===== config.mk =====
export PLATFORM = asap7
export DESIGN_NAME = result_dump_tx
export DESIGN_NICKNAME = d
export VERILOG_FILES = /design/src/rtl/result_dump_tx.sv
export SDC_FILE = /design/constraint.sdc
export NUM_CORES = 1
export LEC_CHECK = 0
export ABC_AREA = 1
export BUFFER_PORTS_ARGS = -buffer_cell BUFx2_ASAP7_75t_R
export CAP_MARGIN = 20
export CELL_PAD_IN_SITES_DETAIL_PLACEMENT = 0
export CELL_PAD_IN_SITES_GLOBAL_PLACEMENT = 1
export CORE_MARGIN = 1.5
export CORE_UTILIZATION = 30
export CORNER = BC
export CTS_CLUSTER_DIAMETER = 15
export DETAILED_ROUTE_END_ITERATION = 8
export GPL_ROUTABILITY_DRIVEN = 0
export PLACE_DENSITY = 0.66
export RECOVER_POWER = 50
export SYNTH_ARGS = -nofsm -noshare
export SYNTH_HDL_FRONTEND = slang
export SYNTH_SLANG_ARGS = --single-unit

===== constraint.sdc =====
# times in ps, capacitances in fF
create_clock -name clk -period 380 [get_ports clk]
set_input_delay 38 -clock clk [delete_from_list [all_inputs] [get_ports clk]]
set_output_delay 38 -clock clk [all_outputs]
set_load 2 [all_outputs]

===== src/rtl/result_dump_tx.sv =====
// Snapshots WORDS 12-bit result words and streams them as UART 8N1 bytes, high byte first.
// Optional macro DUMP_CHECKSUM_EN appends a modulo-256 sum frame. All outputs registered.
module result_dump_tx #(
  parameter int CLKS_PER_BIT = 5208,
  parameter int WORDS        = 16
) (
  input  logic                  clk,
  input  logic                  rst_n,
  input  logic                  start,
  input  logic [12*WORDS-1:0]   res_flat,
  output logic                  tx,
  output logic                  busy,
  output logic                  done
);

  typedef enum logic [1:0] {IDLE, START_BIT, DATA_BITS, STOP_BIT} state_t;

  localparam int BW  = $clog2(CLKS_PER_BIT);
  localparam int BIW = $clog2(2*WORDS+1);
  localparam int WIW = (WORDS > 1) ? $clog2(WORDS) : 1;
  localparam logic [BW-1:0] BAUD_MAX = BW'(CLKS_PER_BIT-1);
`ifdef DUMP_CHECKSUM_EN
  localparam logic [BIW-1:0] LAST_BYTE = BIW'(2*WORDS);
`else
  localparam logic [BIW-1:0] LAST_BYTE = BIW'(2*WORDS-1);
`endif

  state_t              state, state_nxt;
  logic [BW-1:0]       baud_cnt, baud_nxt;
  logic [2:0]          bit_cnt, bit_nxt;
  logic [BIW-1:0]      byte_idx, byte_nxt;
  logic [12*WORDS-1:0] snap;
  logic                load;
  logic                bit_end;
  logic                tx_nxt, done_nxt;
  logic [WIW-1:0]      word_idx;
  logic [11:0]         word;
  logic [7:0]          data_byte, cur_byte;

  assign word_idx  = WIW'(byte_idx >> 1);
  assign word      = snap[12*word_idx +: 12];
  assign data_byte = byte_idx[0] ? word[7:0] : {4'b0000, word[11:8]};
  assign bit_end   = (baud_cnt == BAUD_MAX);

`ifdef DUMP_CHECKSUM_EN
  logic [7:0] csum;

  assign cur_byte = (byte_idx == LAST_BYTE) ? csum : data_byte;

  // Each data byte is folded in as its stop bit ends, so the sum is complete before the checksum frame's data bits.
  always_ff @(posedge clk or negedge rst_n) begin
    if (!rst_n)
      csum <= 8'h00;
    else if (load)
      csum <= 8'h00;
    else if (state == STOP_BIT && bit_end && byte_idx != LAST_BYTE)
      csum <= csum + data_byte;
  end
`else
  assign cur_byte = data_byte;
`endif

  always_comb begin
    state_nxt = state;
    baud_nxt  = baud_cnt;
    bit_nxt   = bit_cnt;
    byte_nxt  = byte_idx;
    load      = 1'b0;
    done_nxt  = 1'b0;
    case (state)
      IDLE: begin
        if (start) begin
          load      = 1'b1;
          byte_nxt  = '0;
          baud_nxt  = '0;
          bit_nxt   = '0;
          state_nxt = START_BIT;
        end
      end
      START_BIT: begin
        if (bit_end) begin
          baud_nxt  = '0;
          bit_nxt   = '0;
          state_nxt = DATA_BITS;
        end else begin
          baud_nxt = baud_cnt + 1'b1;
        end
      end
      DATA_BITS: begin
        if (bit_end) begin
          baud_nxt = '0;
          bit_nxt  = bit_cnt + 1'b1;
          if (bit_cnt == 3'd7)
            state_nxt = STOP_BIT;
        end else begin
          baud_nxt = baud_cnt + 1'b1;
        end
      end
      STOP_BIT: begin
        if (bit_end) begin
          baud_nxt = '0;
          if (byte_idx == LAST_BYTE) begin
            state_nxt = IDLE;
            done_nxt  = 1'b1;
          end else begin
            byte_nxt  = byte_idx + 1'b1;
            state_nxt = START_BIT;
          end
        end else begin
          baud_nxt = baud_cnt + 1'b1;
        end
      end
      default: state_nxt = IDLE;
    endcase

    // Line level is decided from the next state so tx is a plain register with no start-to-pin path.
    case (state_nxt)
      START_BIT: tx_nxt = 1'b0;
      DATA_BITS: tx_nxt = cur_byte[bit_nxt];
      default:   tx_nxt = 1'b1;
    endcase
  end

  always_ff @(posedge clk or negedge rst_n) begin
    if (!rst_n) begin
      state    <= IDLE;
      baud_cnt <= '0;
      bit_cnt  <= '0;
      byte_idx <= '0;
      snap     <= '0;
      tx       <= 1'b1;
      busy     <= 1'b0;
      done     <= 1'b0;
    end else begin
      state    <= state_nxt;
      baud_cnt <= baud_nxt;
      bit_cnt  <= bit_nxt;
      byte_idx <= byte_nxt;
      if (load)
        snap <= res_flat;
      tx       <= tx_nxt;
      busy     <= (state_nxt != IDLE);
      done     <= done_nxt;
    end
  end

endmodule

===== asap7_excerpts/config.mk =====
# Excerpt of asap7/config.mk
# The design's config.mk overrides what is set with ?=.
export DONT_USE_CELLS          = *x1p*_ASAP7* *xp*_ASAP7*
export DONT_USE_CELLS          += SDF* ICG*
export IO_PLACER_H             ?= M4
export IO_PLACER_V             ?= M5
export PLACE_DENSITY ?= 0.60
export MIN_ROUTING_LAYER       ?= M2
export MIN_CLK_ROUTING_LAYER   ?= M4
export MAX_ROUTING_LAYER       ?= M7

===== asap7_excerpts/tech.lef =====
# Excerpt of asap7/lef/asap7_tech_1x_201209.lef
LAYER M1
  TYPE ROUTING ;
  DIRECTION VERTICAL ;
  PITCH 0.036 ;
  WIDTH 0.018 ;
END M1
LAYER M2
  TYPE ROUTING ;
  DIRECTION HORIZONTAL ;
  WIDTH 0.018 ;
  PITCH 0.045 0.036 ;
END M2
LAYER M3
  TYPE ROUTING ;
  DIRECTION VERTICAL ;
  PITCH 0.036 ;
  WIDTH 0.018 ;
END M3
LAYER M4
  TYPE ROUTING ;
  DIRECTION HORIZONTAL ;
  PITCH 0.048 ;
  WIDTH 0.024 ;
END M4
LAYER M5
  TYPE ROUTING ;
  DIRECTION VERTICAL ;
  PITCH 0.048 ;
  WIDTH 0.024 ;
END M5
LAYER M6
  TYPE ROUTING ;
  DIRECTION HORIZONTAL ;
  PITCH 0.064 ;
  WIDTH 0.032 ;
END M6
LAYER M7
  TYPE ROUTING ;
  DIRECTION VERTICAL ;
  PITCH 0.064 ;
  WIDTH 0.032 ;
  TYPE ROUTING ;
  DIRECTION VERTICAL ;
END M7
# Excerpt of asap7/lef/asap7sc7p5t_28_R_1x_220121a.lef
SITE asap7sc7p5t
  CLASS CORE ;
  SIZE 0.054 BY 0.270 ;
END asap7sc7p5t

===== asap7_excerpts/setRC.tcl =====
# Excerpt of asap7/setRC.tcl
# kohm/um and fF/um, for estimates until the routed wires are extracted.
set_layer_rc -layer M2 -resistance 4.62311E-02 -capacitance 1.84542E-01
set_layer_rc -layer M3 -resistance 3.63251E-02 -capacitance 1.53955E-01
set_layer_rc -layer M4 -resistance 2.03083E-02 -capacitance 1.89434E-01
set_layer_rc -layer M5 -resistance 1.93005E-02 -capacitance 1.71593E-01
set_layer_rc -layer M6 -resistance 1.18619E-02 -capacitance 1.76146E-01
set_layer_rc -layer M7 -resistance 1.25311E-02 -capacitance 1.47030E-01
set_wire_rc -signal -resistance 3.23151E-02 -capacitance 1.73323E-01
set_wire_rc -clock -resistance 5.13971E-02 -capacitance 1.44549E-01

===== asap7_excerpts/cells.lib =====
/* An excerpt, not the whole library; the values are those that the flow read. Cells: for some kinds
   of gate, the type with the most instances after synthesis of the first run. Some cells of the
   worst setup path after synthesis of the first run are included. Delay tables are given for some
   arcs of that path, cut to the rows and columns near its slews and loads. Of an arc's conditions,
   only those that set its delay on the path are kept. Further tables are examples, with their first
   few index points only. All files have the units and conditions of the first. Other cells,
   attributes and tables are omitted. */
/* asap7/lib/NLDM/asap7sc7p5t_AO_RVT_FF_nldm_211120.lib.gz */
library (asap7sc7p5t_AO_RVT_FF_nldm_211120) {
  delay_model : table_lookup;
  capacitive_load_unit (1,ff);
  leakage_power_unit : "1pW";
  time_unit : "1ps";
  voltage_unit : "1V";
  nom_temperature : 0;
  nom_voltage : 0.77;
  operating_conditions (PVT_0P77V_0C) {
    process : 1;
    temperature : 0;
    voltage : 0.77;
  }
  lu_table_template (delay_template_7x7_x1) {
    variable_1 : input_net_transition;
    variable_2 : total_output_net_capacitance;
  }
  cell (AO21x1_ASAP7_75t_R) {
    area : 0.08748;
    leakage_power () {
      value : 82.0151;
    }
    pin (Y) {
      direction : output;
      function : "(A1 * A2) + (B)";
    }
    pin (A1) {
      direction : input;
      capacitance : 0.620008;
    }
    pin (A2) {
      direction : input;
      capacitance : 0.634173;
    }
    pin (B) {
      direction : input;
      capacitance : 0.634463;
    }
  }
  cell (AO21x2_ASAP7_75t_R) {
    area : 0.10206;
    pin (Y) {
      direction : output;
      function : "(A1 * A2) + (B)";
      timing () {
        related_pin : "B";
        timing_sense : positive_unate;
        timing_type : combinational;
        when : "(!A1 * A2)";
        cell_rise (delay_template_7x7_x1) {
          index_1 ("5, 10");
          index_2 ("1.44, 2.88");
          values ( \
            "11.8225, 14.0856", \
            "13.3961, 15.6574" \
          );
        }
      }
    }
    pin (A1) {
      direction : input;
      capacitance : 0.619635;
    }
    pin (A2) {
      direction : input;
      capacitance : 0.635558;
    }
    pin (B) {
      direction : input;
      capacitance : 0.635811;
    }
  }
}
/* asap7/lib/NLDM/asap7sc7p5t_OA_RVT_FF_nldm_211120.lib.gz */
library (asap7sc7p5t_OA_RVT_FF_nldm_211120) {
  cell (OAI21x1_ASAP7_75t_R) {
    area : 0.11664;
    leakage_power () {
      value : 91.5746;
    }
    pin (Y) {
      direction : output;
      function : "(!A1 * !A2) + (!B)";
    }
    pin (A1) {
      direction : input;
      capacitance : 1.23921;
    }
    pin (A2) {
      direction : input;
      capacitance : 1.07892;
    }
    pin (B) {
      direction : input;
      capacitance : 1.37889;
    }
  }
}
/* asap7/lib/NLDM/asap7sc7p5t_SIMPLE_RVT_FF_nldm_211120.lib.gz */
library (asap7sc7p5t_SIMPLE_RVT_FF_nldm_250407) {
  lu_table_template (delay_template_7x7) {
    variable_1 : input_net_transition;
    variable_2 : total_output_net_capacitance;
  }
  cell (NAND2x1_ASAP7_75t_R) {
    area : 0.08748;
    cell_leakage_power : 73.0228;
    leakage_power () {
      value : 73.0228;
    }
    pin (Y) {
      direction : output;
      function : "(!A) + (!B)";
      timing () {
        related_pin : "B";
        timing_sense : negative_unate;
        timing_type : combinational;
        cell_rise (delay_template_7x7) {
          index_1 ("10, 20, 40");
          index_2 ("0.72, 1.44, 2.88");
          values ( \
            "7.80387, 9.91639, 13.8902", \
            "10.0462, 12.84, 17.2648", \
            "13.3297, 16.99, 22.7989" \
          );
        }
      }
    }
    pin (A) {
      direction : input;
      capacitance : 1.07898;
    }
    pin (B) {
      direction : input;
      capacitance : 1.08055;
    }
  }
  cell (NOR2x1_ASAP7_75t_R) {
    area : 0.08748;
    cell_leakage_power : 45.8729;
    leakage_power () {
      value : 45.8729;
    }
    pin (Y) {
      direction : output;
      function : "(!A * !B)";
    }
    pin (A) {
      direction : input;
      capacitance : 1.08944;
    }
    pin (B) {
      direction : input;
      capacitance : 1.10419;
    }
  }
  cell (NOR2x2_ASAP7_75t_R) {
    area : 0.1458;
    pin (Y) {
      direction : output;
      function : "(!A * !B)";
      timing () {
        related_pin : "B";
        timing_sense : negative_unate;
        timing_type : combinational;
        cell_fall (delay_template_7x7) {
          index_1 ("10, 20, 40");
          index_2 ("1.44, 2.88, 5.76, 11.52");
          values ( \
            "7.20706, 9.18673, 12.7118, 19.545", \
            "8.93499, 11.553, 15.7468, 22.679", \
            "11.2469, 14.6501, 20.1329, 28.7236" \
          );
        }
      }
    }
    pin (A) {
      direction : input;
      capacitance : 2.10831;
    }
    pin (B) {
      direction : input;
      capacitance : 2.22658;
    }
  }
}
/* asap7/lib/NLDM/asap7sc7p5t_SEQ_RVT_FF_nldm_220123.lib */
library (asap7sc7p5t_SEQ_RVT_FF_nldm_220123) {
  lu_table_template (delay_template_7x7) {
    variable_1 : input_net_transition;
    variable_2 : total_output_net_capacitance;
  }
  power_lut_template (passive_power_template_7x1) {
    variable_1 : input_transition_time;
  }
  cell (DFFASRHQNx1_ASAP7_75t_R) {
    area : 0.37908;
    leakage_power () {
      value : 190.671;
    }
    pin (QN) {
      direction : output;
      function : "IQN";
      timing () {
        related_pin : "CLK";
        timing_sense : non_unate;
        timing_type : rising_edge;
        cell_rise (delay_template_7x7) {
          index_1 ("5, 10, 20");
          index_2 ("1.44, 2.88, 5.76");
          values ( \
            "40.4758, 46.3054, 55.9834", \
            "42.001, 47.8334, 57.5094", \
            "44.7092, 50.5411, 60.2201" \
          );
        }
      }
    }
    pin (CLK) {
      direction : input;
      capacitance : 0.503152;
      internal_power () {
        when : "(!D * !RESETN * !SETN * !QN)";
        rise_power (passive_power_template_7x1) {
          index_1 ("5, 10, 20");
          values ( \
            "0.3345, 0.32966, 0.324972" \
          );
        }
      }
    }
    pin (D) {
      direction : input;
      capacitance : 0.623429;
    }
    pin (RESETN) {
      direction : input;
      capacitance : 0.802909;
    }
    pin (SETN) {
      direction : input;
      capacitance : 1.16446;
    }
    ff (IQN,IQNN) {
      clear : "!SETN";
      clocked_on : "CLK";
      next_state : "!D";
      preset : "!RESETN";
    }
  }
}

## Word level (Yosys, flattened, before mapping)

Index checks and enable logic that the tools add are counted.

| word-level totals | value |
|---|---|
| bits in registers | 219 |
| output and inout port bits | 3 |

| operators by class | value |
|---|---|
| add/subtract/negate cells | 3 |
| $mul | 1 |
| order comparisons | 1 |
| equality and inequality tests | 11 |
| shift-type cells | 1 |
| muxes and demuxes | 27 |
| reduce and logical (&&, ||, !) cells | 5 |

Operators by type and width:

| cell | count |
|---|---|
| $shiftx A192 B9 Y12 | 1 |
| $mux W13 | 2 |
| $pmux W13 S2 | 1 |
| $mux W6 | 3 |
| $add A13 B1 Y13 const B | 1 |
| $eq A13 B13 Y1 const B | 1 |
| $pmux W6 S2 | 1 |
| $mux W2 | 5 |
| $mux W3 | 3 |
| $pmux W3 S3 | 1 |
| $mux W8 | 1 |
| $pmux W2 S4 | 1 |
| $mux W1 | 7 |
| $add A6 B1 Y6 const B | 1 |
| $eq A2 B2 Y1 const B | 3 |
| $eq A6 B5 Y1 const B | 1 |
| $mul A2 B4 Y6 const A | 1 |
| $ne A2 B2 Y1 const B | 3 |
| $eq A2 B1 Y1 const B | 2 |
| $lt A3 B4 Y1 const B | 1 |
| $reduce_and A4 Y1 | 1 |
| $reduce_bool A2 Y1 | 2 |
| $add A3 B1 Y3 const B | 1 |
| $bmux W1 S3 | 1 |
| other kinds (4) | 4 |

## Logic depth before layout (Yosys ltp)

Gate-level depths: netlist of the first run.

| depth | value |
|---|---|
| depth after elaboration | 6 |
| mapped depth | 13 |
| depth with buffers taken out | 13 |

## Worst setup path after synthesis of the first run

OpenSTA, ideal clock, no wires.

| timing path | value |
|---|---|
| path type | register to register |
| start point | register baud_cnt[0] |
| end point | register baud_cnt[9] |
| library setup time | 14.7 ps |
| arrival | 212.1 ps |
| data required time | 365.3 ps |
| setup slack | 153.2 ps |
| stages on the path, launching flop included | 12 |
| buffers on the path | 0 |
| period minus slack after synthesis | 226.8 ps |
| cell sequence | DFFASRHQNx1 -> NOR2x2 -> NAND2x2 -> NOR2x2 -> AND2x4 -> NAND2x2 -> NOR2x2 -> NAND2x2 -> NOR2x1 -> NAND2x1 -> AND3x1 -> AO21x2 |

| between the ends | value |
|---|---|
| word-level cells in the longest chain between the ends | 3 |
| elaborated cells between the ends (all ways) | 4 |
| those cells by class | add/sub: 1; eq/ne: 1; mux: 2 |

RTL lines:

| item | line | text |
|---|---|---|
| from (decl) | 29 | `logic [BW-1:0] baud_cnt, baud_nxt;` |
| from (signal assigned) | 136 | `baud_cnt <= baud_nxt;` |
| $add A13 B1 Y13 / $eq A13 B13 Y1 (equally long branches) | n/a |  |
| $mux W13 (*) | 81, 90, 100 |  |
| $pmux W13 S2 (*) | 70 | `case (state)` |

Mark *: on every way between the ends. The rest lies on a longest branch, timed or not.
A chain may end at the register's enable or synchronous reset.

## Worst setup path in the final report of the first run

| timing path | value |
|---|---|
| start point | register state[0] |
| end point | register baud_cnt[11] |

| between the ends | value |
|---|---|
| word-level cells in the longest chain between the ends | 3 |
| elaborated cells between the ends (all ways) | 7 |
| those cells by class | eq/ne: 4; mux: 1; reduce/logical: 2 |

RTL lines:

| item | line | text |
|---|---|---|
| from (decl) | 28 | `state_t state, state_nxt;` |
| from (signal assigned) | 135 | `state <= state_nxt;` |
| $eq A2 B2 Y1 / $eq A2 B1 Y1 (equally long branches) | 70 |  |
| $reduce_or A3 Y1 (no source line) | n/a |  |
| $pmux W13 S2 | 70 |  |

Several ways; a longest one is shown, not always the timed one.

## Cells and area after synthesis of the first run, for the excerpt's cell types

Instances and area:

| cell type | count | area (µm²) |
|---|---|---|
| NOR2x1 | 251 | 21.957 |
| AO21x1 | 238 | 20.820 |
| DFFASRHQNx1 | 219 | 83.019 |
| NAND2x1 | 85 | 7.436 |
| OAI21x1 | 70 | 8.165 |
| NOR2x2 | 6 | 0.875 |
| AO21x2 | 1 | 0.102 |
| other types (33) | 363 | 34.307 |
| total | 1233 | 176.680 |

## Worst setup path after synthesis of the first run, arc by arc

OpenSTA, ideal clock, no wires.

| launch | value |
|---|---|
| path type | register to register |
| launch clock arrival | 0.0 ps |

Arc by arc:

| cell type | arc | edges | slew at the input (ps) | output load (fF) | cell delay (ps) | output arrival (ps) |
|---|---|---|---|---|---|---|
| DFFASRHQNx1 | CLK -> QN | rise -> rise | 0.0 | 5.01 | 51.9 | 51.9 |
| NOR2x2 | A -> Y | rise -> fall | 39.5 | 4.10 | 18.8 | 70.7 |
| NAND2x2 | B -> Y | fall -> rise | 21.5 | 7.30 | 19.9 | 90.7 |
| NOR2x2 | B -> Y | rise -> fall | 28.2 | 1.79 | 10.6 | 101.3 |
| AND2x4 | A -> Y | fall -> fall | 16.5 | 3.90 | 18.9 | 120.2 |
| NAND2x2 | B -> Y | fall -> rise | 8.5 | 3.31 | 10.2 | 130.3 |
| NOR2x2 | B -> Y | rise -> fall | 17.0 | 3.90 | 12.3 | 142.6 |
| NAND2x2 | B -> Y | fall -> rise | 21.9 | 3.08 | 13.7 | 156.3 |
| NOR2x1 | B -> Y | rise -> fall | 17.7 | 1.72 | 11.6 | 167.9 |
| NAND2x1 | B -> Y | fall -> rise | 15.5 | 1.91 | 12.9 | 180.8 |
| AND3x1 | A -> Y | rise -> rise | 20.1 | 0.63 | 19.5 | 200.4 |
| AO21x2 | B -> Y | rise -> rise | 8.9 | 0.62 | 11.8 | 212.1 |

| end of the path | value |
|---|---|
| arrival | 212.1 ps |
| data required time | 365.3 ps |
| setup slack | 153.2 ps |

==> results.txt, run 1 <==
Ant. Diodes: 0
vias after detailed routing: 13857
unrepaired setup endpoints after global routing: false
crit path cell chain: AND3x1 -> BUFx6f -> NOR2x1 -> AOI21x1 -> NOR2x1
Max rail drop VDD: 2.944 mV
outcome: completed
Tot GR Track Use: 0.07749
Routed wire per std cell: 2.239 um
Slew headroom: 0.2810
CTS clk-pin slew, worst paths: 13 ps
Placed Area: 201.3 um2
vias per cell: 6.392
sw frac: 0.2554
HPWL after DPL: 3.530 mm
Power Internal: 0.001182 W
vias in the first global route: 13128
Synth top area share: 0.4699
Layout Skew: 5.065 ps
FF-to-FF setup slack: 49 ps
Final Util: 0.4019
CTS buffer count: 15
DIE HEIGHT: 27.27 um
CP delay by family, top: simple AND/OR/NAND/NOR gates
setup repair bufs after CTS: 0
# clock sinks: 219
fraction of layout instances using a drive strength above 1: 0.3487
PostCTS Resize Cnt: 0
core area: 582.6 um2
Initial DRC Count: 301
first drt pass iteration count: 4
Longest Clk Path Bufs: 3
DRT Wirelength: 4.855 mm
static leakage: 134.1 nW
std cell rows: 89
fillers: 2923
CP max FO: 78
final setup fails: 0
Slew @ Worst Pin: 230.1 ps
Critical Path Most Common Cell: NOR2x1
CP max stage cell: AND3x1
grt total ovfl: 0
Chip Width: 27.27 um
Worst-Skew Late Latency: 64 ps
wire length on M4: 356 um
hold_buf cts: 358
nets: 2179
area grow syn2layout: 32.52%
fin crit share: 0.8711
Syn Inst Count: 1233
worst hold endpoint: snap[145]$_DFFE_PN0P_
post-route M2 wirelength: 2.007 mm
Crit. End Element: register
Hold WS: 2.928 ps
Synth Warn #: 1
register area: 83.02 um2
Netlist cell types: 40
Multi-input gate area: 83.38 um2
hold path depth: 3
Seq/Total Area, Yosys: 0.4699
ANT nets after route: 0
io pins: 198
Final Hold Vio Count: 0
Yosys top cell by area: DFFASRHQNx1
Design Area, Final: 234.1 um2
syn avg cell area: 0.1433 um2
clock group share of total power: 0.433
Hold Crit Class: in -> reg
flops & latches, synth: 219
largest net degree at the start of global routing: 87
Final TNS setup: 0 ps
switching power: 0.0004054 W
CP Buf/Inv Count: 1
first-pass GRT wire length: 7.299 mm
R2R cell count: 5
I/O Buffers: 197
kind of critical path: reg -> reg
R2R Path Start: state[0]$_DFF_PN0_
post-synth design cell area: 176.7 um2
CP arrival: 386 ps
starting density of the core: 0.3032
Worst EP required: 435 ps
minimum clock period: 331.0 ps
P per Cell Area: 6778 nW/um2
FMAX: 3021 MHz
Combinational Power Share: 0.111
H-tree level count: 1
Reg power frac: 0.457
Worst path max stage delay: 97 ps
CTS Root Cell: BUFx8
M3 routed WL: 2.308 mm
max-cap violations: 0
die area: 743.5 um2
Slew Limit Fails: 0
Area contributors post-synth: DFFASRHQNx1 47%, NOR2x1 12%, AO21x1 12%, AOI21x1 8.4%, OAI21x1 4.6%
CTS tree: built
worst reg2reg path endpoint: baud_cnt[11]$_DFFE_PN0P_
hold path start: res_flat[145]
DRC errors left: 0
startpoint types: register
## layer usage
metal  GRT usage  part of all wire
M2        0.1883              0.41
M3        0.1543              0.48
M4       0.01812             0.073
M5       0.01765             0.038
M6             0                 0
M7             0                 0
## power groups by stage
| stage | Combinational (W) | Clock [W] | Sequential [W] |
|---|---|---|---|
| 2_1_floorplan | 0.0000200 | 0 | 0.000742 |
| 3_3_place_gp | 0.0000913 | 0 | 0.000742 |
| 3_5_place_dp | 0.0000913 | 0 | 0.000742 |
| 4_1_cts | 0.000171 | 0.000698 | 0.000725 |
| 5_1_grt | 0.000186 | 0.000720 | 0.000724 |
| 6_report | 0.000175 | 0.000686 | 0.000725 |
## cells in the mapped netlist (all sizes together)
cell type / n
DFFASRHQN: 219
AND4: 3
NAND2: 94
NOR3: 3
NOR2: 257
XNOR2: 1
AO22: 2
AO32: 3
XOR2: 2
AOI211: 4
INV: 69
AOI22: 2
AND2: 32
OR2: 2
AOI21: 127
OAI21: 70
OAI22: 1
AO21: 239
BUF: 85
TIEHI: 1
OA21: 2
NAND3: 2
OA211: 1
OR4: 1
AND3: 11
## cell families (layout without fill, tap and decap cells)
group	count (synthesis)	count (layout)	synth area share
AOI/OAI and AO/OA	451	451	0.2602
xor gates and xnor gates	3	3	0.002723
buffers and inverters	154	693	0.05727
DFF	219	219	0.4699
other	1	219	0.0002476
and+or+nand+nor	405	405	0.2097
## sequential cells by signal, indices dropped and copies added, names as in the netlist
signal / cells
snap: 192
baud_cnt: 13
byte_idx: 6
bit_cnt: 3
state: 2
busy: 1
done: 1
tx: 1
## how the worst max path moves through the flow
| stage | from | to | cells past startpoint | slack (ps) |
|---|---|---|---|---|
| final | state[0]$_DFF_PN0_ | baud_cnt[11]$_DFFE_PN0P_ | 5 | 49 |
| after global routing | state[0]$_DFF_PN0_ | snap[74]$_DFFE_PN0P_ | 4 | 48 |
| after CTS | byte_idx[1]$_DFFE_PN0P_ | tx$_DFF_PN1_ | 12 | 103 |
| after detailed placement | byte_idx[1]$_DFFE_PN0P_ | tx$_DFF_PN1_ | 12 | 109 |
| after global placement | byte_idx[1]$_DFFE_PN0P_ | tx$_DFF_PN1_ | 12 | 108 |
| after floorplan | baud_cnt[0]$_DFFE_PN0P_ | baud_cnt[9]$_DFFE_PN0P_ | 11 | 153 |
## worst register-to-register path: stages (launching register included)
cell and delay [ps]:
DFFASRHQNx1 59, AND3x1 97, BUFx6f 45, NOR2x1 97, AOI21x1 16, NOR2x1 10
## final cells by class
type,count,share of cell area
timing repair buffer,601,0.1897
tie,219,0.04091
multi-input combinational,859,0.3561
tap,178,0.02217
clock inverter,6,0.002179
sequential,219,0.3546
inverter,69,0.01420
clock buffer,17,0.02018
## through the flow
stage | setup WS, ps | power, W | cells
after floorplan | 153.2 | 0.0007615 | 1451
after detailed placement | 109.1 | 0.0008331 | 1763
after CTS | 102.6 | 0.001594 | 2144
after global placement | 108.4 | 0.0008331 | 1763
after global routing | 48.46 | 0.001630 | 2168
final | 49.00 | 0.001587 | 2168
## layout by cell type, fill, tap and decap left out, drive strengths merged, types with 3 or more instances in the layout
cell	n
AND2	32
AND3	11
AND4	3
AO21	239
AO32	3
AOI21	127
AOI211	4
BUF	618
DFFASRHQN	219
INV	75
NAND2	94
NOR2	257
NOR3	3
OAI21	70
TIEHI	219
Note: power is estimated with default switching activity, not from simulation.
==> run 2, diff against run 1 <==
--- a/config.mk
+++ b/config.mk
@@ -5,10 +5,10 @@
 export SDC_FILE = /design/constraint.sdc
 export NUM_CORES = 1
 export LEC_CHECK = 0
-export ABC_AREA = 1
+export ABC_AREA = 0
 export BUFFER_PORTS_ARGS = -buffer_cell BUFx2_ASAP7_75t_R
 export CAP_MARGIN = 20
-export CELL_PAD_IN_SITES_DETAIL_PLACEMENT = 0
+export CELL_PAD_IN_SITES_DETAIL_PLACEMENT = 1
 export CELL_PAD_IN_SITES_GLOBAL_PLACEMENT = 1
 export CORE_MARGIN = 1.5
 export CORE_UTILIZATION = 30
==> run 2 against run 1 <==
Effect of this change: the run now ends with max-slew violations unresolved; worst hold slack better by 6.5 ps; critical path depth up 2; final cell count down 6.3%; register-to-register slack worse by 46 ps; count of clock-buffer cells in the layout up 3; critical endpoint is now tx$_DFF_PN1_; largest power group is now the clock network; highest routed layer unchanged.
==> results.txt, run 2 <==
outcome: finished, violations left
failing checks: max-slew violations
FF-to-FF setup slack: 3 ps (-46 ps)
HPWL after DPL: 3.312 mm (-6.2%)
Syn Inst Count: 1184 (-4.0%)
DP Worst Slack: 88.22 ps (-20.87 ps)
Synth top area share: 0.4950 (+0.02512)
syn avg cell area: 0.1417 um2 (-1.1%)
FMAX: 2656 MHz (-12%)
area grow syn2layout: 31.28%
fraction of layout instances using a drive strength above 1: 0.4187 (+0.06999)
CTS tree: built
Crit. End Element: register
core area: 554.3 um2 (-4.9%)
final setup fails: 0 (unchanged)
Area contributors post-synth: DFFASRHQNx1 50%, AO21x1 11%, OA211x2 6.5%, NAND2x1 6.1%, NOR2x1 5.7%
minimum clock period: 376.6 ps (+45.57 ps)
DIE HEIGHT: 26.64 um (-2.3%)
first-pass GRT wire length: 7.116 mm (-2.5%)
std cell rows: 87 (-2.2%)
max-cap violations: 0 (unchanged)
Worst-Skew Late Latency: 64 ps (about the same)
first drt pass iteration count: 4 (unchanged)
crit path cell chain: BUFx6f -> OA211x2 -> OA33x2 -> AO21x1 -> AND5x1 -> OR4x1 -> OA21x2
vias after detailed routing: 13274 (-4.2%)
Crit path depth: 7 (+2)
fillers: 3499 (+20%)
unrepaired setup endpoints after global routing: false
CP max FO: 121 (+55%)
I/O Buffers: 197 (unchanged)
Multi-input gate area: 72.99 um2 (-12%)
flops & latches, synth: 219 (unchanged)
Worst path max stage delay: 92 ps (-5 ps)
Initial DRC Count: 313 (+4.0%)
Final TNS setup: 0 ps (unchanged)
vias in the first global route: 13085 (-0.33%)
R2R Path Start: byte_idx[1]$_DFFE_PN0P_
async set-or-reset flop fraction in the synthesized netlist: 1.000 (unchanged)
CP max stage cell: OA211x2
fin crit share: 0.9910 (+0.1199)
DRT Wirelength: 4.630 mm (-4.6%)
Netlist cell types: 37 (-7.5%)
ANT nets after route: 0 (unchanged)
most common cell after layout, fill and taps aside: BUFx2
CP Buf/Inv Count: 1 (unchanged)
most frequent cell after synthesis: DFFASRHQNx1
Top reg by flops: snap
crit path to: tx$_DFF_PN1_
top cells by count, synth: 219 x DFFASRHQNx1, 215 x AO21x1, 121 x INVx1
largest net degree at the start of global routing: 122 (+40%)
CP arrival: 435 ps (+49 ps)
Ant. Diodes: 0 (unchanged)
Chip Width: 26.64 um (-2.3%)
CTS Root Cell: BUFx8
Slew Limit Fails: 12 (+12)
hold path start: res_flat[181]
Hold Crit Class: in -> reg
Seq/Total Area, Yosys: 0.4950 (+0.02512)
R2R cell count: 7 (+2)
DRC errors left: 0 (unchanged)
register area: 83.02 um2 (unchanged)
PostCTS Resize Cnt: 0 (unchanged)
die area: 709.9 um2 (-4.5%)
CTS clk-pin slew, worst paths: 15 ps (+2 ps)
# clock sinks: 219 (unchanged)
P per Cell Area: 6708 nW/um2 (-1.0%)
grt total ovfl: 0 (unchanged)
post-synth design cell area: 167.7 um2 (-5.1%)
Slew headroom: -0.01013 (-0.2911)
vias per cell: 6.532 (+2.2%)
nets: 2045 (-6.1%)
H-tree level count: 1 (unchanged)
CP delay by family, top: compound AO/OA/AOI/OAI gates
Layout Skew: 6.143 ps (+1.078 ps)
startpoint types: register
Final Worst Setup Slack: 3.424 ps (-45.57 ps)
io pins: 198 (unchanged)
max reg flops: 192 (unchanged)
Slew @ Worst Pin: 323.2 ps (+93.15 ps)
Crit. Startpoint: byte_idx[1]$_DFFE_PN0P_
Worst EP required: 439 ps (+3 ps)
kind of critical path: reg -> reg
Final Hold Vio Count: 0 (unchanged)
post-route M2 wirelength: 1.830 mm (-8.8%)
Synth Warn #: 1 (unchanged)
Yosys top cell by area: DFFASRHQNx1
wire length on M4: 287 um (-19%)
M3 routed WL: 2.320 mm (+0.52%)
Max rail drop VDD: 3.190 mV (+8.4%)
most frequent cells in the layout: 503 x BUFx2, 219 x DFFASRHQNx1, 219 x TIEHIx1, 215 x AO21x1, 121 x INVx1
static leakage: 126.8 nW (-5.4%)
worst reg2reg path endpoint: tx$_DFF_PN1_
largest registers: snap x192, baud_cnt x13, byte_idx x6
total power: 0.001477 W (-6.9%)
Top FF cell, synth: DFFASRHQNx1
starting density of the core: 0.3026 (-0.0006854)
Routed wire per std cell: 2.279 um (+1.7%)
Longest Clk Path Bufs: 3 (unchanged)
Tot GR Track Use: 0.07806 (+0.0005662)
CTS buffer count: 14 (-1)
[run 2: report_power, final]
| part | leakage, nW | internal, W | switching, W |
|---|---|---|---|
| Combinational | 96.1 | 0.0000867 | 0.0000697 |
| Clock | 5.45 | 0.000392 | 0.000320 |
| Sequential | 25.2 | 0.000608 | 0 |
[run 2: how the worst min path moves through the flow]
stage,cells past startpoint,slack [ps],to
floorplan,0,12,tx$_DFF_PN1_
global placement,2,47,snap[52]$_DFFE_PN0P_
detailed placement,2,47,snap[142]$_DFFE_PN0P_
CTS,4,6,snap[70]$_DFFE_PN0P_
global route,4,6,snap[102]$_DFFE_PN0P_
finish,4,9,snap[181]$_DFFE_PN0P_
[run 2: kinds of logic (layout without fill, tap and decap cells)]
group,count (synthesis),count (layout),synth area share
xor+xnor,2,2,0.001913
buf+inv,208,664,0.07059
simple gates,406,406,0.2223
compound gates,348,348,0.2099
other cells,1,219,0.0002608
flops,219,219,0.4950
[run 2: per-stage QoR]
stage	hold slack (ps)	area (um2)	util	instances
floorplan	12.21	177.2	-	1402
CTS	5.529	220.4	0.3975	2032
detailed placement	47.14	192.8	0.3478	1710
finish	9.382	220.2	0.3972	2032
global route	5.565	220.2	0.3972	2032
global placement	47.20	192.8	0.3478	1710
[run 2: tightest hold or removal path, cell delays in order]
cell and delay [ps]:
BUFx2 10, BUFx2 12, AND2x2 14, AO21x1 12
[run 2: layer usage]
layer	vias up	share of wire	GRT usage
M1	5074	-	-
M2	7484	0.40	0.1787
M3	572	0.50	0.1641
M4	144	0.062	0.01659
M5	0	0.041	0.01983
M6	0	0	0
M7	-	0	0
[run 2: area by class of cell]
class	instances	share of cell area
Clock buffer	20	0.02391
Clock inverter	4	0.002649
Inverter	123	0.02483
Multi-Input combinational cell	756	0.3315
Sequential cell	219	0.3771
Tap cell	174	0.02304
Tie cell	219	0.04351
Timing Repair Buffer	517	0.1735
[run 2: timing repair]
| item | in CTS | in global routing |
|---|---|---|
| hold endpoints to repair | 193 | 0 |
| setup buffers | 0 | 0 |
| endpoints found under the setup margin | 0 | 0 |
| hold buffers | 298 | 0 |
==> run 3, diff against run 2 <==
--- a/config.mk
+++ b/config.mk
@@ -10,6 +10,7 @@
 export CAP_MARGIN = 20
 export CELL_PAD_IN_SITES_DETAIL_PLACEMENT = 1
 export CELL_PAD_IN_SITES_GLOBAL_PLACEMENT = 1
+export CORE_ASPECT_RATIO = 1.1
 export CORE_MARGIN = 1.5
 export CORE_UTILIZATION = 30
 export CORNER = BC
@@ -17,7 +18,7 @@
 export DETAILED_ROUTE_END_ITERATION = 8
 export GPL_ROUTABILITY_DRIVEN = 0
 export PLACE_DENSITY = 0.66
-export RECOVER_POWER = 50
+export RECOVER_POWER = 100
 export SYNTH_ARGS = -nofsm -noshare
 export SYNTH_HDL_FRONTEND = slang
 export SYNTH_SLANG_ARGS = --single-unit
==> run 3 against run 2 <==
Effect of this change: the flow now finishes without violations; critical endpoint is now snap[91]$_DFFE_PN0P_; fmax rose by 9.7%; worst hold slack got worse by 6.1 ps; largest power group unchanged; register-to-register slack improved by 33 ps; final cell count barely moved; global-route usage barely moved; total power fell by 0.72%; count of clock-buffer cells in the layout did not move; routed wire length rose by 1.8%.
==> results.txt, run 3 (same netlist as run 2, synthesis figures left out) <==
DIE HEIGHT: 27.80 um (+4.3%)
CTS buffer count: 14 (unchanged)
most frequent cells in the layout: 503 x BUFx2, 219 x DFFASRHQNx1, 219 x TIEHIx1, 215 x AO21x1, 121 x INVx1
Longest Clk Path Bufs: 3 (unchanged)
Crit. End Element: register
nets: 2040 (-0.24%)
area grow syn2layout: 30.67%
P per Cell Area: 6691 nW/um2 (-0.25%)
hold path depth: 3 (-1)
minimum clock period: 343.3 ps (-33.31 ps)
unrepaired setup endpoints after global routing: false
CTS Root Cell: BUFx8
Tot GR Track Use: 0.07816 (+0.0001014)
most common cell after layout, fill and taps aside: BUFx2
Final Hold Vio Count: 0 (unchanged)
DRC errors left: 0 (unchanged)
R2R cell count: 4 (-3)
grt total ovfl: 0 (unchanged)
fin crit share: 0.9033 (-0.08767)
vias per cell: 6.636 (+1.6%)
CTS clk-pin slew, worst paths: 14 ps (about the same)
Slew headroom: 0.06363 (+0.07376)
core area: 553.3 um2 (-0.19%)
io pins: 198 (unchanged)
Hold Crit Class: in -> reg
max-cap violations: 0 (unchanged)
max reg flops: 192 (unchanged)
first drt pass iteration count: 4 (unchanged)
outcome: completed
Routed wire per std cell: 2.318 um (+1.7%)
CP arrival: 391 ps (-44 ps)
Ant. Diodes: 0 (unchanged)
H-tree level count: 1 (unchanged)
fraction of layout instances using a drive strength above 1: 0.4141 (-0.004583)
Slew @ Worst Pin: 299.6 ps (-23.60 ps)
startpoint types: register
Placed Area: 193.2 um2 (+0.23%)
DRT Wirelength: 4.714 mm (+1.8%)
static leakage: 126.1 nW (-0.53%)
CP max FO: 65 (-46%)
die area: 710.0 um2 (about the same)
Max rail drop VDD: 3.024 mV (-5.2%)
largest net degree at the start of global routing: 90 (-26%)
Design Area, Final: 219.2 um2 (-0.46%)
vias after detailed routing: 13498 (+1.7%)
starting density of the core: 0.3031 (+0.0005742)
Layout Skew: 5.662 ps (-0.4815 ps)
Top reg by flops: snap
I/O Buffers: 197 (unchanged)
std cell rows: 91 (+4.6%)
largest registers: snap x192, baud_cnt x13, byte_idx x6
Final TNS setup: 0 ps (unchanged)
Chip Width: 25.54 um (-4.1%)
Worst EP required: 428 ps (-11 ps)
fillers: 3465 (-0.97%)
final setup fails: 0 (unchanged)
vias in the first global route: 12998 (-0.66%)
ANT nets after route: 0 (unchanged)
Worst-Skew Late Latency: 64 ps (about the same)
PostCTS Resize Cnt: 0 (unchanged)
Slew Limit Fails: 0 (-12)
kind of critical path: reg -> reg
setup repair bufs after CTS: 0 (unchanged)
FMAX: 2913 MHz (+9.7%)
Initial DRC Count: 418 (+34%)
CTS tree: built
# clock sinks: 219 (unchanged)
HPWL after DPL: 3.351 mm (+1.2%)
first-pass GRT wire length: 7.112 mm (about the same)
-- run 3: changes by cell type in the layout (fill, tap and decap cells not counted), moves of 2 or more --
cell and change:
AND5x1 +2, BUFx3 -5, NAND2x2 -2, NAND2x1 +2, AND5x2 -2
-- run 3: through the flow --
stage / util / setup slack [ps] / instances / hold WS (ps) / total power [W]
2_1_floorplan: - / 124.7 / 1402 / 12.21 / 0.0006432
3_3_place_gp: 0.3493 / 96.87 / 1715 / 47.34 / 0.0007110
3_5_place_dp: 0.3493 / 92.43 / 1715 / 47.33 / 0.0007112
4_1_cts: 0.3978 / 90.28 / 2032 / 0.1476 / 0.001477
5_1_grt: 0.3961 / 38.82 / 2034 / 0.06287 / 0.001507
6_report: 0.3961 / 36.74 / 2034 / 3.237 / 0.001466
-- run 3: metal layers --
metal	share of wire	wire, um	GRT usage	vias to the layer above
M7	0	0	0	-
M6	0	0	0	0
M5	0.043	201	0.02056	0
M4	0.060	284	0.01527	153
M3	0.50	2375	0.1659	598
M2	0.39	1853	0.1780	7683
M1	-	-	-	5064
-- run 3: timing repair --
| item | in CTS | in global routing |
|---|---|---|
| setup endpoints to repair | 0 | 0 |
| hold buffers | 294 | 2 |
| hold endpoints to repair | 192 | 2 |
-- run 3: worst paths after layout --
kind	endpoint	startpoint	slack, ps
min reg2reg	snap[39]$_DFFE_PN0P_	snap[39]$_DFFE_PN0P_	48
min	snap[101]$_DFFE_PN0P_	res_flat[101]	3
min in group asynchronous	snap[19]$_DFFE_PN0P_	rst_n	34
max reg2reg	snap[91]$_DFFE_PN0P_	state[1]$_DFF_PN0_	37
max in group asynchronous	snap[118]$_DFFE_PN0P_	rst_n	165
max	snap[91]$_DFFE_PN0P_	state[1]$_DFF_PN0_	37
-- run 3: final cells by class --
| class | instances | area (um2) | share of cell area |
|---|---|---|---|
| tie cells | 219 | 9.579 | 0.04371 |
| inverters | 123 | 5.468 | 0.02495 |
| clock inverters | 3 | 0.2333 | 0.001064 |
| flip-flops and latches | 219 | 83.02 | 0.3788 |
| clock buffers | 20 | 5.205 | 0.02375 |
| well taps | 182 | 5.307 | 0.02422 |
| repair buffers | 512 | 38.05 | 0.1736 |
| multi-input cells | 756 | 72.29 | 0.3299 |
-- run 3: worst max-delay path, stage by stage, from the launching register on --
cell	delay, ps
DFFASRHQNx1	80
AND3x2	85
BUFx2	59
AND2x2	25
AO21x1	13
-- run 3: where the power goes --
group          switching [W]  internal [W]
Clock               0.000320      0.000383
Sequential                 0      0.000609
Combinational      0.0000689     0.0000855
